**src/rtl/dm_pkg.sv**
```systemverilog
// Shared types for the debug-module system bus access path.
// Error codes, bus-master FSM states, access sizes, alignment helper.
package dm_pkg;

   typedef enum logic [2:0] {
      SBERR_NONE    = 3'd0,
      SBERR_TIMEOUT = 3'd1,
      SBERR_BADADDR = 3'd2,
      SBERR_ALIGN   = 3'd3,
      SBERR_SIZE    = 3'd4
   } sberror_e;

   typedef enum logic [1:0] {
      SBA_IDLE,
      SBA_REQ,
      SBA_WAIT,
      SBA_DONE
   } sba_state_e;

   localparam logic [1:0] SZ_8  = 2'd0;
   localparam logic [1:0] SZ_16 = 2'd1;
   localparam logic [1:0] SZ_32 = 2'd2;

   function automatic logic sba_misaligned(
      input logic [2:0] acc,
      input logic [1:0] a
   );
      logic r;
      case (acc)
         3'd1:    r = a[0];
         3'd2:    r = (a != 2'b00);
         default: r = 1'b0;
      endcase
      return r;
   endfunction

endpackage

```
**src/rtl/dm_sba_lane.sv**
```systemverilog
// Byte-lane logic for one SBA beat (combinational).
// Ports: addr/size/wdata/rdata in; be, replicated wdata, extracted rdata, next address out.
module dm_sba_lane
   import dm_pkg::*;
(
   input  logic [31:0] addr_i,
   input  logic [1:0]  size_i,
   input  logic [31:0] wdata_i,
   input  logic [31:0] rdata_i,
   output logic [3:0]  be_o,
   output logic [31:0] wdata_o,
   output logic [31:0] rdata_o,
   output logic [31:0] addr_inc_o
);

   logic [31:0] rsh;

   assign rsh        = rdata_i >> {addr_i[1:0], 3'b000};
   assign addr_inc_o = addr_i + (32'd1 << size_i);

   always_comb begin
      be_o    = 4'hF;
      wdata_o = wdata_i;
      rdata_o = rsh;
      case (size_i)
         SZ_8: begin
            be_o    = 4'b0001 << addr_i[1:0];
            wdata_o = {4{wdata_i[7:0]}};
            rdata_o = {24'h0, rsh[7:0]};
         end
         SZ_16: begin
            be_o    = 4'b0011 << addr_i[1:0];
            wdata_o = {2{wdata_i[15:0]}};
            rdata_o = {16'h0, rsh[15:0]};
         end
         default: begin
            be_o    = 4'hF;
            wdata_o = wdata_i;
            rdata_o = rsh;
         end
      endcase
   end

endmodule

```
**src/rtl/dm_sba_master.sv**
```systemverilog
// SBA bus master: runs one single-beat transfer on a req/gnt/rvalid bus.
// Ports: front-end triggers/fields in, data/address/busy/error out; master_* bus side.
module dm_sba_master
   import dm_pkg::*;
#(
   parameter int unsigned TIMEOUT_CYCLES = 255
) (
   input  logic        clk_i,
   input  logic        rst_i,
   input  logic [31:0] sbaddress_i,
   input  logic [31:0] sbdata_i,
   input  logic [2:0]  sbaccess_i,
   input  logic        sbautoincrement_i,
   input  logic        sbreadonaddr_i,
   input  logic        sbreadondata_i,
   input  logic        sbaddress_write_valid_i,
   input  logic        sbdata_read_valid_i,
   input  logic        sbdata_write_valid_i,
   output logic [31:0] sbdata_o,
   output logic        sbdata_valid_o,
   output logic [31:0] sbaddress_o,
   output logic        sbaddress_update_o,
   output logic        sbbusy_o,
   output logic [2:0]  sberror_o,
   output logic        sberror_valid_o,
   output logic        master_req_o,
   output logic [31:0] master_add_o,
   output logic        master_we_o,
   output logic [31:0] master_wdata_o,
   output logic [3:0]  master_be_o,
   input  logic        master_gnt_i,
   input  logic        master_r_valid_i,
   input  logic [31:0] master_r_rdata_i,
   input  logic        master_r_err_i
);

   localparam logic [7:0] TO_LAST = 8'(TIMEOUT_CYCLES - 1);

   sba_state_e  state_q, state_d;
   logic [7:0]  cnt_q, cnt_d;
   logic [31:0] addr_q, data_q;
   logic [1:0]  size_q;
   logic        inc_q, we_q;

   logic        wr_trig, rd_trig, cap, respond;
   logic        err_v_d, dv_d, au_d;
   sberror_e    err_d;

   logic [3:0]  lane_be;
   logic [31:0] lane_wdata, lane_rdata, lane_inc;

   // A write trigger masks any read trigger in the same cycle.
   assign wr_trig = sbdata_write_valid_i;
   assign rd_trig = (sbaddress_write_valid_i & sbreadonaddr_i)
                  | (sbdata_read_valid_i & sbreadondata_i);

   dm_sba_lane u_lane (
      .addr_i     (addr_q),
      .size_i     (size_q),
      .wdata_i    (data_q),
      .rdata_i    (master_r_rdata_i),
      .be_o       (lane_be),
      .wdata_o    (lane_wdata),
      .rdata_o    (lane_rdata),
      .addr_inc_o (lane_inc)
   );

   always_comb begin
      state_d = state_q;
      cnt_d   = cnt_q;
      cap     = 1'b0;
      respond = 1'b0;
      err_v_d = 1'b0;
      err_d   = SBERR_NONE;
      dv_d    = 1'b0;
      au_d    = 1'b0;
      unique case (state_q)
         SBA_IDLE: begin
            if (wr_trig | rd_trig) begin
               if (sbaccess_i > 3'd2) begin
                  err_v_d = 1'b1;
                  err_d   = SBERR_SIZE;
               end else if (sba_misaligned(sbaccess_i, sbaddress_i[1:0])) begin
                  err_v_d = 1'b1;
                  err_d   = SBERR_ALIGN;
               end else begin
                  cap     = 1'b1;
                  cnt_d   = '0;
                  state_d = SBA_REQ;
               end
            end
         end
         SBA_REQ: begin
            if (master_gnt_i) begin
               cnt_d = '0;
               if (master_r_valid_i) begin
                  respond = 1'b1;
                  state_d = SBA_DONE;
               end else begin
                  state_d = SBA_WAIT;
               end
            end else if (cnt_q == TO_LAST) begin
               err_v_d = 1'b1;
               err_d   = SBERR_TIMEOUT;
               state_d = SBA_IDLE;
            end else begin
               cnt_d = cnt_q + 8'd1;
            end
         end
         SBA_WAIT: begin
            if (master_r_valid_i) begin
               respond = 1'b1;
               state_d = SBA_DONE;
            end else if (cnt_q == TO_LAST) begin
               err_v_d = 1'b1;
               err_d   = SBERR_TIMEOUT;
               state_d = SBA_IDLE;
            end else begin
               cnt_d = cnt_q + 8'd1;
            end
         end
         SBA_DONE: state_d = SBA_IDLE;
         default:  state_d = SBA_IDLE;
      endcase
      // Result pulses are registered, so they land in DONE.
      if (respond) begin
         if (master_r_err_i) begin
            err_v_d = 1'b1;
            err_d   = SBERR_BADADDR;
         end else begin
            dv_d = ~we_q;
            au_d = inc_q;
         end
      end
   end

   always_ff @(posedge clk_i or posedge rst_i) begin
      if (rst_i) begin
         state_q            <= SBA_IDLE;
         cnt_q              <= '0;
         addr_q             <= '0;
         data_q             <= '0;
         size_q             <= '0;
         inc_q              <= 1'b0;
         we_q               <= 1'b0;
         sbdata_o           <= '0;
         sbdata_valid_o     <= 1'b0;
         sbaddress_o        <= '0;
         sbaddress_update_o <= 1'b0;
         sberror_o          <= '0;
         sberror_valid_o    <= 1'b0;
      end else begin
         state_q <= state_d;
         cnt_q   <= cnt_d;
         if (cap) begin
            addr_q <= sbaddress_i;
            data_q <= sbdata_i;
            size_q <= sbaccess_i[1:0];
            inc_q  <= sbautoincrement_i;
            we_q   <= wr_trig;
         end
         sbdata_valid_o <= dv_d;
         if (dv_d) sbdata_o <= lane_rdata;
         sbaddress_update_o <= au_d;
         if (au_d) sbaddress_o <= lane_inc;
         sberror_valid_o <= err_v_d;
         sberror_o       <= err_d;
      end
   end

   // Bus fields are forced to 0 outside REQ so nothing stale leaks out.
   assign sbbusy_o       = (state_q != SBA_IDLE);
   assign master_req_o   = (state_q == SBA_REQ);
   assign master_add_o   = master_req_o ? {addr_q[31:2], 2'b00} : '0;
   assign master_we_o    = master_req_o & we_q;
   assign master_wdata_o = master_req_o ? lane_wdata : '0;
   assign master_be_o    = master_req_o ? lane_be : '0;

endmodule

```
**config.mk**
```make
export PLATFORM = asap7
export DESIGN_NAME = dm_sba_master
export DESIGN_NICKNAME = d
export VERILOG_FILES = /design/src/rtl/dm_pkg.sv /design/src/rtl/dm_sba_lane.sv /design/src/rtl/dm_sba_master.sv
export SDC_FILE = /design/constraint.sdc
export NUM_CORES = 1
export LEC_CHECK = 0
export BUFFER_PORTS_ARGS = -buffer_cell BUFx3_ASAP7_75t_R
export CORE_MARGIN = 1.5
export CORE_UTILIZATION = 43
export CORNER = TC
export DETAILED_ROUTE_END_ITERATION = 10
export GPL_TIMING_DRIVEN = 0
export PLACE_DENSITY = 0.64
export SETUP_SLACK_MARGIN = 15.0
export SYNTH_ARGS = -nofsm -noshare
export SYNTH_HDL_FRONTEND = slang
export SYNTH_HIERARCHICAL = 1
export SYNTH_MINIMUM_KEEP_SIZE = 0
export SYNTH_SLANG_ARGS = --single-unit
```
**constraint.sdc**
```tcl
# times in ps, capacitances in fF
create_clock -name clk_i -period 670 [get_ports clk_i]
set_clock_uncertainty 20 [all_clocks]
set_input_delay 67 -clock clk_i [delete_from_list [all_inputs] [get_ports clk_i]]
set_output_delay 67 -clock clk_i [all_outputs]
set_load 3 [all_outputs]
```
Word level (Yosys, flattened, before mapping)

Index checks and enable logic that the tools add are counted.

Word-level logic and storage cells: 98
Register bits: 148
Output and inout bits: 141
Input port bits: 110

Shifts and indexed selects: 4
Equality and inequality tests: 11
Add/subtract/negate cells: 2
Mux-type cells: 54
Bitwise gates (word level): 6
Reduce and logical (&&, ||, !) cells: 7
$lt $le $gt $ge: 1

Operator list:

| kind                                              | number |
|---|---|
| one-hot mux 32 bit (2 select lines)               | 2 |
| two-way mux 32 bit                                | 2 |
| two-way mux 8 bit                                 | 6 |
| adder 32 bit                                      | 1 |
| left shift 1 x 2 -> 32 bit (first input constant) | 1 |
| >> shifter 32 x 5 -> 32 bit                       | 1 |
| two-way mux 1 bit                                 | 24 |
| one-hot mux 8 bit (3 select lines)                | 1 |
| two-way mux 3 bit                                 | 5 |
| two-way mux 2 bit                                 | 7 |
| one-hot mux 3 bit (3 select lines)                | 1 |
| adder 8 x 1 -> 8 bit (second input constant)      | 1 |
| == test 8 bit (second input constant)             | 1 |
| inequality test 2 bit (second input constant)     | 4 |
| one-hot mux 2 bit (4 select lines)                | 1 |
| one-hot mux 4 bit (2 select lines)                | 1 |
| AND reduction 5 bit                               | 1 |
| == test 2 x 1 -> 1 bit (second input constant)    | 2 |
| == test 2 bit (second input constant)             | 2 |
| logical NOT 2 bit                                 | 2 |
| two-way mux 4 bit                                 | 1 |
| one-hot mux 1 bit (2 select lines)                | 2 |
| nonzero test 2 bit                                | 2 |
| left shift 1 x 2 -> 4 bit (first input constant)  | 1 |
| other kinds (10)                                  | 13 |

Logic depth before layout (Yosys ltp)

Gate-level depths: netlist (run 1).

Word-level depth: 11
Mapped depth: 9
Gate-level depth less buffers: 6

Cells and area by module

The synthesis (run 1) kept the hierarchy.

Modules (own cells, without submodules):

| module        | instances | sequential area each (um^2) | area each (um^2) | cells each |
|---|---|---|---|---|
| dm_sba_master | 1         | 56.104                      | 105.792          | 758 |
| dm_sba_lane   | 1         | 0.000                       | 28.970           | 291 |

Worst setup path after synthesis (run 1)

Ideal clock, no wire load.

Kind: reg-to-output
Start point: reg addr_q[0]
End point: out master_be_o[0]
Stages on the path, launching flop included: 8
Data required time: 583.0 ps
Arrival: 243.7 ps
Buffers on the path: 3
Slack: 339.3 ps
Cells stage by stage: DFFASRHQNx1 -> INVx1 -> BUFx6f -> INVx1 -> BUFx2 -> BUFx2 -> AO21x1 -> AND3x1

Cells in the longest elaborated chain, start to end: 3
Elaborated cells between the ends (all ways): 4
Those cells by class: 2 x shift; 2 x mux

Ends and longest elaborated chain:

| what                                                                   | line                                 | source |
|---|---|---|
| from (decl)                                                            | dm_sba_master.sv:41                  | `logic [31:0] addr_q, data_q;` |
| from (signal assigned)                                                 | dm_sba_master.sv:156                 | `addr_q <= sbaddress_i;` |
| left shift 2 x 2 -> 4 bit or left shift 1 x 2 -> 4 bit (tied branches) | dm_sba_lane.sv:32, dm_sba_lane.sv:27 |  |
| one-hot mux 4 bit (2 select lines) (*)                                 | dm_sba_lane.sv:25                    | `case (size_i)` |
| net lane_be[0]                                                         | dm_sba_master.sv:49                  | `logic [3:0] lane_be;` |
| two-way mux 4 bit (*)                                                  | dm_sba_master.sv:177                 | `assign master_be_o = master_req_o ? lane_be : '0;` |
| to (decl)                                                              | dm_sba_master.sv:30                  | `output logic [3:0] master_be_o,` |

Mark *: on every way through the listed nets, which the timed path passes. The rest lies on a longest branch.

Worst setup path in the final report (run 1)

Same ends and word-level chain as after synthesis.

==> impl_metrics.toml, run 1 <==
[layout]
fillers = 1753
antenna_cells = 0
seq_area_um2 = 56.1
layout_common_cells = "251 x BUFx3, 200 x BUFx2, 159 x INVx1, 151 x AO21x1"
final_common_cell = "BUFx3"
multi_input_area_um2 = 63.6
nNetsFinal = 1723
area_growth_pct = 36.5
drive_gt1_share_pct = 47.6

[die]
core-area_um2 = 310
pin_count = 251
die_h_um = 20.7
dieArea_um2 = 429
num_rows = 65
die_x_um = 20.7
start_util_pct = 43.5

[sta]
min_period_ps = 461
timing.final.crit_share_pct = 68.8
finalSetupViolCount = 0
fmax_mhz = 2170
slew_viol_final = 0
tns_ps = 0
rsz0062_at_grt = "no"
hold_ws_ps = 5.69
finalHoldViolations = 0
slew_headroom_pct = 68.4
worst_pin_slew_ps = 101

[outcome]
status = "finished clean"

[worst_hold_path]
hp-start = "sbaddress_i[0]"
holdCritPathClass = "input port to flip-flop"

[worst_setup_path]
path_class = "flip-flop to output port"
slowest_delay_ps = 63
worstSetupStartpointType = "flip-flop"
crit_start = "addr_q[0]$_DFFE_PP0P_"
worst-path-max-fanout = 10
cp.arrival_ps = 374
cp.required_ps = 583
critPathCaptureType = "output port"
cp_cell_sequence = "INVx1 -> BUFx6f -> INVx1 -> BUFx2 -> BUFx2 -> AO21x1 -> AND3x1 -> BUFx3"
slowest_stage = "DFFASRHQNx1"
r2r_start = "state_q[0]$_DFFE_PP0P_"

[drt]
wl_per_cell_um = 2.15
vias = 11500
via_per_inst = 6.52
wl_mm = 3.78
drc = 0
drt_first_pass_iters = 4
ant_nets = 0
initialDrtViolationCount = 205

[grt]
grt_max_degree = 57
grt_use_m3_pct = 20.4
overflow = 0
grt_pass1_wl_mm = 5.70
track_usage_pct = 10.5
grt_pass1_vias = 10700
m2_usage_pct = 23.8
grt.busiest_layer = "M2"
globalRoutem4Util_pct = 4.25

[cts]
post_cts_resized = 0
cts_max_level = 4
clkTransAtPathRegs_ps = 16
cts_root_buffer = "BUFx4"
clk_path_buf_depth = 2
clkLatencyLatePin_ps = 86
cts.sinks = 148
cts_tree = "done"
cts-buffers-inserted = 17

[place]
port_buffers = 248
dp_hpwl_mm = 2.99
gp_congestion = 0.567

[synth]
ys_ff_latch = 148
yosysWarnings = 33
syn_area_um2 = 135
avgSynthCellArea_um2 = 0.128
ys_types = 34
synth-seq-area-share_pct = 41.6
postSynthCellCount = 1049

[run]
maxCapViolCount = 0

[power]
ir_drop_mv = 2.56
p_per_area_mw_per_mm2 = 10900
p_leak_nw = 148
==> Yosys cell counts <==
| master | n | area share [%] |
|---|---|---|
| AND2x2 | 89 | 5.8 |
| AND3x1 | 96 | 6.2 |
| AND4x1 | 21 | 1.6 |
| AND4x2 | 1 | 0.087 |
| AND5x1 | 7 | 0.61 |
| AND5x2 | 1 | 0.22 |
| AO21x1 | 151 | 9.8 |
| AO221x1 | 2 | 0.22 |
| AO22x1 | 8 | 0.78 |
| AOI21x1 | 1 | 0.087 |
| BUFx12f | 2 | 0.39 |
| BUFx2 | 54 | 2.9 |
| BUFx3 | 3 | 0.19 |
| BUFx4f | 6 | 0.52 |
| BUFx6f | 17 | 1.8 |
| DFFASRHQNx1 | 148 | 42 |
| INVx1 | 160 | 5.2 |
| INVx4 | 1 | 0.065 |
| NAND2x1 | 76 | 4.9 |
| NAND3x1 | 1 | 0.12 |
| NOR2x1 | 6 | 0.39 |
| OA211x2 | 6 | 0.52 |
| OA21x2 | 140 | 11 |
| OAI21x1 | 3 | 0.26 |
| OAI22x1 | 1 | 0.11 |
| OR2x2 | 7 | 0.45 |
| OR3x1 | 5 | 0.32 |
| OR4x1 | 2 | 0.15 |
| OR5x1 | 1 | 0.087 |
| TIEHIx1 | 1 | 0.032 |
| TIELOx1 | 1 | 0.032 |
| XNOR2x2 | 6 | 0.71 |
| XOR2x1 | 14 | 1.8 |
| XOR2x2 | 11 | 1.3 |
==> flip-flops by register name, indices dropped and copies added (netlist names) <==
| name | flops |
|---|---|
| addr_q | 32 |
| cnt_q | 8 |
| data_q | 32 |
| inc_q | 1 |
| sbaddress_o | 32 |
| sbaddress_update_o | 1 |
| sbdata_o | 32 |
| sbdata_valid_o | 1 |
| sberror_o | 3 |
| sberror_valid_o | 1 |
| size_q | 2 |
| state_q | 2 |
| we_q | 1 |
==> cells by family (layout without fill, tap and decap cells) <==
family | count (synthesis) | in the layout | synth area share [%]
buffers and inverters | 243 | 672 | 11.1
flip-flops | 148 | 148 | 41.6
XOR/XNOR | 31 | 31 | 3.84
AO/OA/AOI/OAI | 312 | 312 | 22.4
AND/OR/NAND/NOR | 313 | 313 | 21.0
other | 2 | 150 | 0.0649
==> through the flow <==
stage	util, %	worst slack [ps]	area (um^2)	total power, mW	std cells
after global placement	53.8	40.5	167	1.76	1575
final	59.3	209	184	2.01	1756
after CTS	59.3	207	184	2.02	1753
after detailed placement	54.2	301	168	1.76	1578
after global routing	59.3	190	184	2.08	1756
after floorplan	-	182	141	1.45	1197
==> area by class of cell <==
class | instances | area share, %
multi-input combinational | 656 | 34.6
tap | 130 | 2.06
clock buffer | 20 | 2.13
tie | 150 | 3.57
sequential | 148 | 30.5
buffer | 82 | 4.30
timing repair buffer | 397 | 18.2
inverter | 161 | 3.88
clock inverter | 12 | 0.745
==> worst max-delay path, delay by kind of cell (launching register included) <==
kind,cells,cell delay [ps]
buf+inv,6,173
flops,1,63
compound gates,1,25
simple gates,1,24
==> metal layers <==
metal	part of all wire [%]	vias up	routed length [um]
M1	-	4386	-
M2	39	6235	1470
M3	46	684	1740
M4	11	148	428
M5	3.6	0	137
M6	0	0	0
M7	0	-	0
==> power by group <==
| group | total, mW | internal (mW) | switching [mW] |
|---|---|---|---|
| registers | 0.511 | 0.445 | 0.0661 |
| logic | 1.26 | 0.643 | 0.612 |
| clock network | 0.245 | 0.130 | 0.115 |
| total | 2.01 | 1.22 | 0.793 |
==> final timing paths <==
check                                         endpoint  slack (ps)  cells past startpoint
setup / recovery                        master_be_o[0]         209                      8
hold / removal                   addr_q[0]$_DFFE_PP0P_           6                      3
setup reg to reg               sbdata_o[4]$_DFFE_PP0P_         331                      6
hold reg to reg                  addr_q[4]$_DFFE_PP0P_          50                      2
max in group asynchronous       data_q[26]$_DFFE_PP0P_         482                      7
min in group asynchronous  sbaddress_o[12]$_DFFE_PP0P_          20                      5
==> repair_timing <==
item | CTS | global route
hold endpoints to repair | 96 | 7
hold buffers | 143 | 3
setup buffers | 0 | 0
No activity file was read; power rests on OpenSTA's default activity.
==> inputs of run 2 (changes only) <==
clock period = 460 ps   (was 670 ps; I/O delays follow)
==> impl_metrics.toml, run 2 (synthesis results as in run 1) <==
[sta]
setup_ws_ps = 42.7
finalHoldViolations = 0
min_period_ps = 417
tns_ps = 0
slew_headroom_pct = 41.4
rsz0062_at_grt = "no"
slew_viol_final = 0
finalSetupViolCount = 0
fmax_mhz = 2400
timing.final.crit_share_pct = 90.7
worst_pin_slew_ps = 188

[worst_setup_path]
worst-path-max-fanout = 10
path_class = "flip-flop to output port"
slowest_stage = "DFFASRHQNx1"
cp_cell_sequence = "INVx1 -> BUFx6f -> INVx2 -> BUFx3 -> BUFx2 -> AO21x1 -> AND3x1 -> BUFx3"
cpLargestDelayFamily = "buffers and inverters"
critPathCaptureType = "output port"
cp.required_ps = 394
r2r.worst_path.cells = 6
r2r_setup_slack_ps = 120
cp.arrival_ps = 351
slowest_delay_ps = 64
r2r_start = "state_q[0]$_DFFE_PP0P_"
cp_num_buf_inv = 6
cpMostUsedCell = "BUFx3"
worstSetupStartpointType = "flip-flop"
reg2reg_to = "sbdata_o[5]$_DFFE_PP0P_"

[grt]
track_usage_pct = 10.8
grt_pass1_vias = 10900
grt_pass1_wl_mm = 5.86
grt_max_degree = 60
overflow = 0

[cts]
cts_max_level = 4
cts.sinks = 148
clkTransAtPathRegs_ps = 18
cts_tree = "done"
cts_setup_buffers = 0
clkLatencyLatePin_ps = 87
cts_root_buffer = "BUFx4"
clk_path_buf_depth = 2
cts-buffers-inserted = 17

[layout]
final_area_um2 = 192
antenna_cells = 0
nNetsFinal = 1819
finish.utilization_pct = 61.9
drive_gt1_share_pct = 50.6
final_common_cell = "BUFx2"
area_growth_pct = 42.4
layout_common_cells = "296 x BUFx2, 252 x BUFx3, 158 x INVx1, 151 x AO21x1"

[die]
core-area_um2 = 310
start_util_pct = 43.5
die_x_um = 20.7
die_h_um = 20.7
pin_count = 251
dieArea_um2 = 429
num_rows = 65

[place]
pre_cts_slack_ps = 110
post_dp_cell_area_um2 = 168
port_buffers = 248
gp_congestion = 0.565
dp_hpwl_mm = 2.98

[power]
ir_drop_mv = 3.86
p_leak_nw = 155
p_per_area_mw_per_mm2 = 15900

[worst_hold_path]
holdCritPathClass = "input port to flip-flop"
min_to = "state_q[1]$_DFFE_PP0P_"
hp-start = "master_gnt_i"
min_path_cells = 4

[drt]
vias = 11900
route.m4.wl_um = 444
m3_length_mm = 1.79
ant_nets = 0
drt-m2-wl_mm = 1.51
wl_mm = 3.89
wl_per_cell_um = 2.10
drt_first_pass_iters = 4
initialDrtViolationCount = 212
via_per_inst = 6.44
drc = 0

[run]
maxCapViolCount = 0

[outcome]
status = "finished clean"
[run 2: where the power goes]
group          switching [mW]  internal [mW]  total, mW
logic                   0.919           1.01       1.93
clock network           0.186          0.182      0.368
registers              0.0963          0.647      0.743
[run 2: metal layers]
metal  vias to the layer above  share of wire, %  global-route usage (%)
M7                           -                 0                       0
M6                           0                 0                       0
M5                           0               3.7                    2.84
M4                         142                11                    4.29
M3                         766                46                    20.7
M2                        6452                39                    24.9
M1                        4576                 -                       -
[run 2: layout make-up]
| cell class | instances | area (um^2) |
|---|---|---|
| fill | 1790 | 118 |
| inverter | 161 | 7.14 |
| multi-input combinational | 656 | 63.6 |
| timing repair buffer | 493 | 40.3 |
| tie | 150 | 6.56 |
| sequential | 148 | 56.1 |
| clock inverter | 14 | 2.92 |
| tap | 130 | 3.79 |
| buffer | 82 | 7.92 |
| clock buffer | 18 | 3.54 |
[run 2: timing repair]
item,4_1_cts,5_1_grt
gates resized for setup,0,2
endpoints found under the setup margin,0,1
endpoints found under the hold margin,139,8
hold buffers,235,8
[run 2: worst max path at each step]
stage	from	end	slack, ps	depth (start not counted)
after CTS	addr_q[0]$_DFFE_PP0P_	master_be_o[0]	16	8
final	addr_q[0]$_DFFE_PP0P_	master_be_o[0]	43	8
after floorplan	addr_q[0]$_DFFE_PP0P_	master_be_o[0]	150	7
after global placement	rst_i	cnt_q[3]$_DFFE_PP0P_	109	2
after global routing	addr_q[0]$_DFFE_PP0P_	master_be_o[0]	26	8
after detailed placement	addr_q[0]$_DFFE_PP0P_	master_be_o[0]	110	8
[run 2: worst register-to-register path: cells and delay by family (launching register included)]
family / cells / stage delay [ps]
AOI/OAI and AO/OA: 2 / 78
buffers and inverters: 2 / 72
DFF: 1 / 86
and+or+nand+nor: 2 / 64
[run 2: per-stage QoR]
step                      hold WS, ps  instances  power [mW]
final                            3.76       1852        3.04
after floorplan                  36.7       1197        2.11
after global routing            0.155       1852        3.15
after global placement           50.1       1575        2.55
after CTS                      0.0662       1844        3.05
after detailed placement         45.3       1577        2.56
==> inputs of run 3 (changes only) <==
ABC_CLOCK_PERIOD_IN_PS = 460   (was default)
BUFFER_PORTS_ARGS = default   (was -buffer_cell BUFx3_ASAP7_75t_R)
DONT_BUFFER_PORTS = 1   (was default)
PLACE_DENSITY = 0.57   (was 0.64)
==> impl_metrics.toml, run 3 (synthesis results as in run 1) <==
[worst_setup_path]
cp.depth = 7
r2r_start = "state_q[0]$_DFFE_PP0P_"
cpMostUsedCell = "INVx1"
cpLargestDelayFamily = "buffers and inverters"
worstSetupStartpointType = "flip-flop"
cp.arrival_ps = 357
path_class = "flip-flop to output port"
cp_num_buf_inv = 5
cp.required_ps = 394
slowest_delay_ps = 62
critPathCaptureType = "output port"
worst-path-max-fanout = 10
cp-endpoint = "master_be_o[0]"
r2r.worst_path.cells = 7
reg2reg_to = "sbdata_o[27]$_DFFE_PP0P_"
cp_cell_sequence = "INVx1 -> BUFx6f -> INVx1 -> BUFx3 -> BUFx2 -> AO21x1 -> AND3x1"
r2r_setup_slack_ps = 105
crit_start = "addr_q[0]$_DFFE_PP0P_"
slowest_stage = "DFFASRHQNx1"

[drt]
route.m4.wl_um = 490
wl_per_cell_um = 2.29
initialDrtViolationCount = 226
drt_first_pass_iters = 4
wl_mm = 3.90
m3_length_mm = 1.83
vias = 11500
topRoutingLayerUsed = "M5"
ant_nets = 0
via_per_inst = 6.72
drt-m2-wl_mm = 1.39
drc = 0

[sta]
tns_ps = 0
worst_pin_slew_ps = 165
fmax_mhz = 2360
timing.final.crit_share_pct = 92.0
rsz0062_at_grt = "no"
finalHoldViolations = 0
slew_viol_final = 0
setup_ws_ps = 36.9
slew_headroom_pct = 48.4
min_period_ps = 423
finalSetupViolCount = 0

[cts]
cts_setup_buffers = 0
clkLatencyLatePin_ps = 86
cts.sinks = 148
cts_max_level = 4
clkTransAtPathRegs_ps = 16
cts_root_buffer = "BUFx4"
cts_tree = "done"
clk_path_buf_depth = 2
cts-buffers-inserted = 17

[place]
dp_cells = 1330
gp_congestion = 0.581
port_buffers = 0
dp_hpwl_mm = 2.89
pre_cts_slack_ps = 119

[grt]
track_usage_pct = 10.7
grt_max_degree = 40
grt_pass1_vias = 10300
grt_pass1_wl_mm = 5.76
overflow = 0

[die]
core-area_um2 = 310
pin_count = 251
num_rows = 65
die_x_um = 20.7
die_h_um = 20.7
start_util_pct = 43.5
dieArea_um2 = 429

[outcome]
status = "finished clean"

[power]
p_per_area_mw_per_mm2 = 15900
ir_drop_mv = 4.07
power_mw = 2.80
p_leak_nw = 132

[layout]
stdcell_count = 1703
nNetsFinal = 1670
layout_common_cells = "396 x BUFx2, 159 x INVx1, 151 x AO21x1, 148 x DFFASRHQNx1, 148 x TIEHIx1"
final_common_cell = "BUFx2"
drive_gt1_share_pct = 45.8
area_growth_pct = 30.6
antenna_cells = 0

[worst_hold_path]
holdCritPathClass = "input port to flip-flop"

[run]
maxCapViolCount = 0
## run 3: changes by cell type in the layout (fill, tap and decap cells not counted), sizes merged
| cell | previous run | this run |
|---|---|---|
| BUF | 593 | 447 |
| CKINVDC | 6 | 0 |
| INV | 169 | 172 |
## run 3: worst min-delay path by stage
| stage | from | depth (start not counted) | endpoint | slack, ps |
|---|---|---|---|---|
| 6_report | master_r_rdata_i[19] | 4 | sbdata_o[19]$_DFFE_PP0P_ | 4 |
| 5_1_grt | master_r_rdata_i[7] | 4 | sbdata_o[7]$_DFFE_PP0P_ | 0.02 |
| 4_1_cts | sbaddress_i[18] | 3 | addr_q[18]$_DFFE_PP0P_ | -23 |
| 3_5_place_dp | rst_i | 1 | sbaddress_o[18]$_DFFE_PP0P_ | 26 |
| 3_3_place_gp | sbdata_i[22] | 1 | data_q[22]$_DFFE_PP0P_ | 37 |
| 2_1_floorplan | sbaddress_i[0] | 1 | addr_q[0]$_DFFE_PP0P_ | 37 |
## run 3: area by class of cell
type	count	area [um^2]
Buffer	82	7.92
Clock buffer	21	3.86
Clock inverter	11	0.948
Fill cell	1790	134
Inverter	161	7.13
Multi-Input combinational cell	656	63.6
Sequential cell	148	56.1
Tap cell	130	3.79
Tie cell	150	6.56
Timing Repair Buffer	344	26.1
## run 3: timing repair
| item | in CTS | in global routing |
|---|---|---|
| endpoints found under the setup margin | 0 | 1 |
| hold endpoints to repair | 188 | 38 |
| resized for setup | 0 | 1 |
| hold buffers | 274 | 67 |
## run 3: power by group
group | leakage, nW | switching (mW) | internal [mW]
clock network | 6.74 | 0.160 | 0.182
registers | 27.0 | 0.0966 | 0.648
logic | 98.4 | 0.882 | 0.836
total | 132 | 1.14 | 1.67
## run 3: worst register-to-register path: stages (launching register included)
cell	delay, ps
DFFASRHQNx1	87
INVx4	28
NOR2x1	26
OA211x2	47
NAND2x1	35
BUFx2	43
OA21x2	33
BUFx2	17
## run 3: metrics by stage
step,hold WS [ps],utilization [%],area (um^2)
after detailed placement,26.0,47.2,146
after CTS,-23.0,55.2,171
after floorplan,36.7,-,141
final,4.32,56.8,176
after global routing,0.0156,56.8,176
after global placement,36.8,46.8,145
## run 3: per-layer routing
layer / GRT usage (%) / vias to the layer above
M6: 0 / 0
M2: 22.8 / 6214
M3: 20.7 / 770
M7: 0 / -
M5: 3.69 / 0
M4: 5.44 / 188
M1: - / 4280
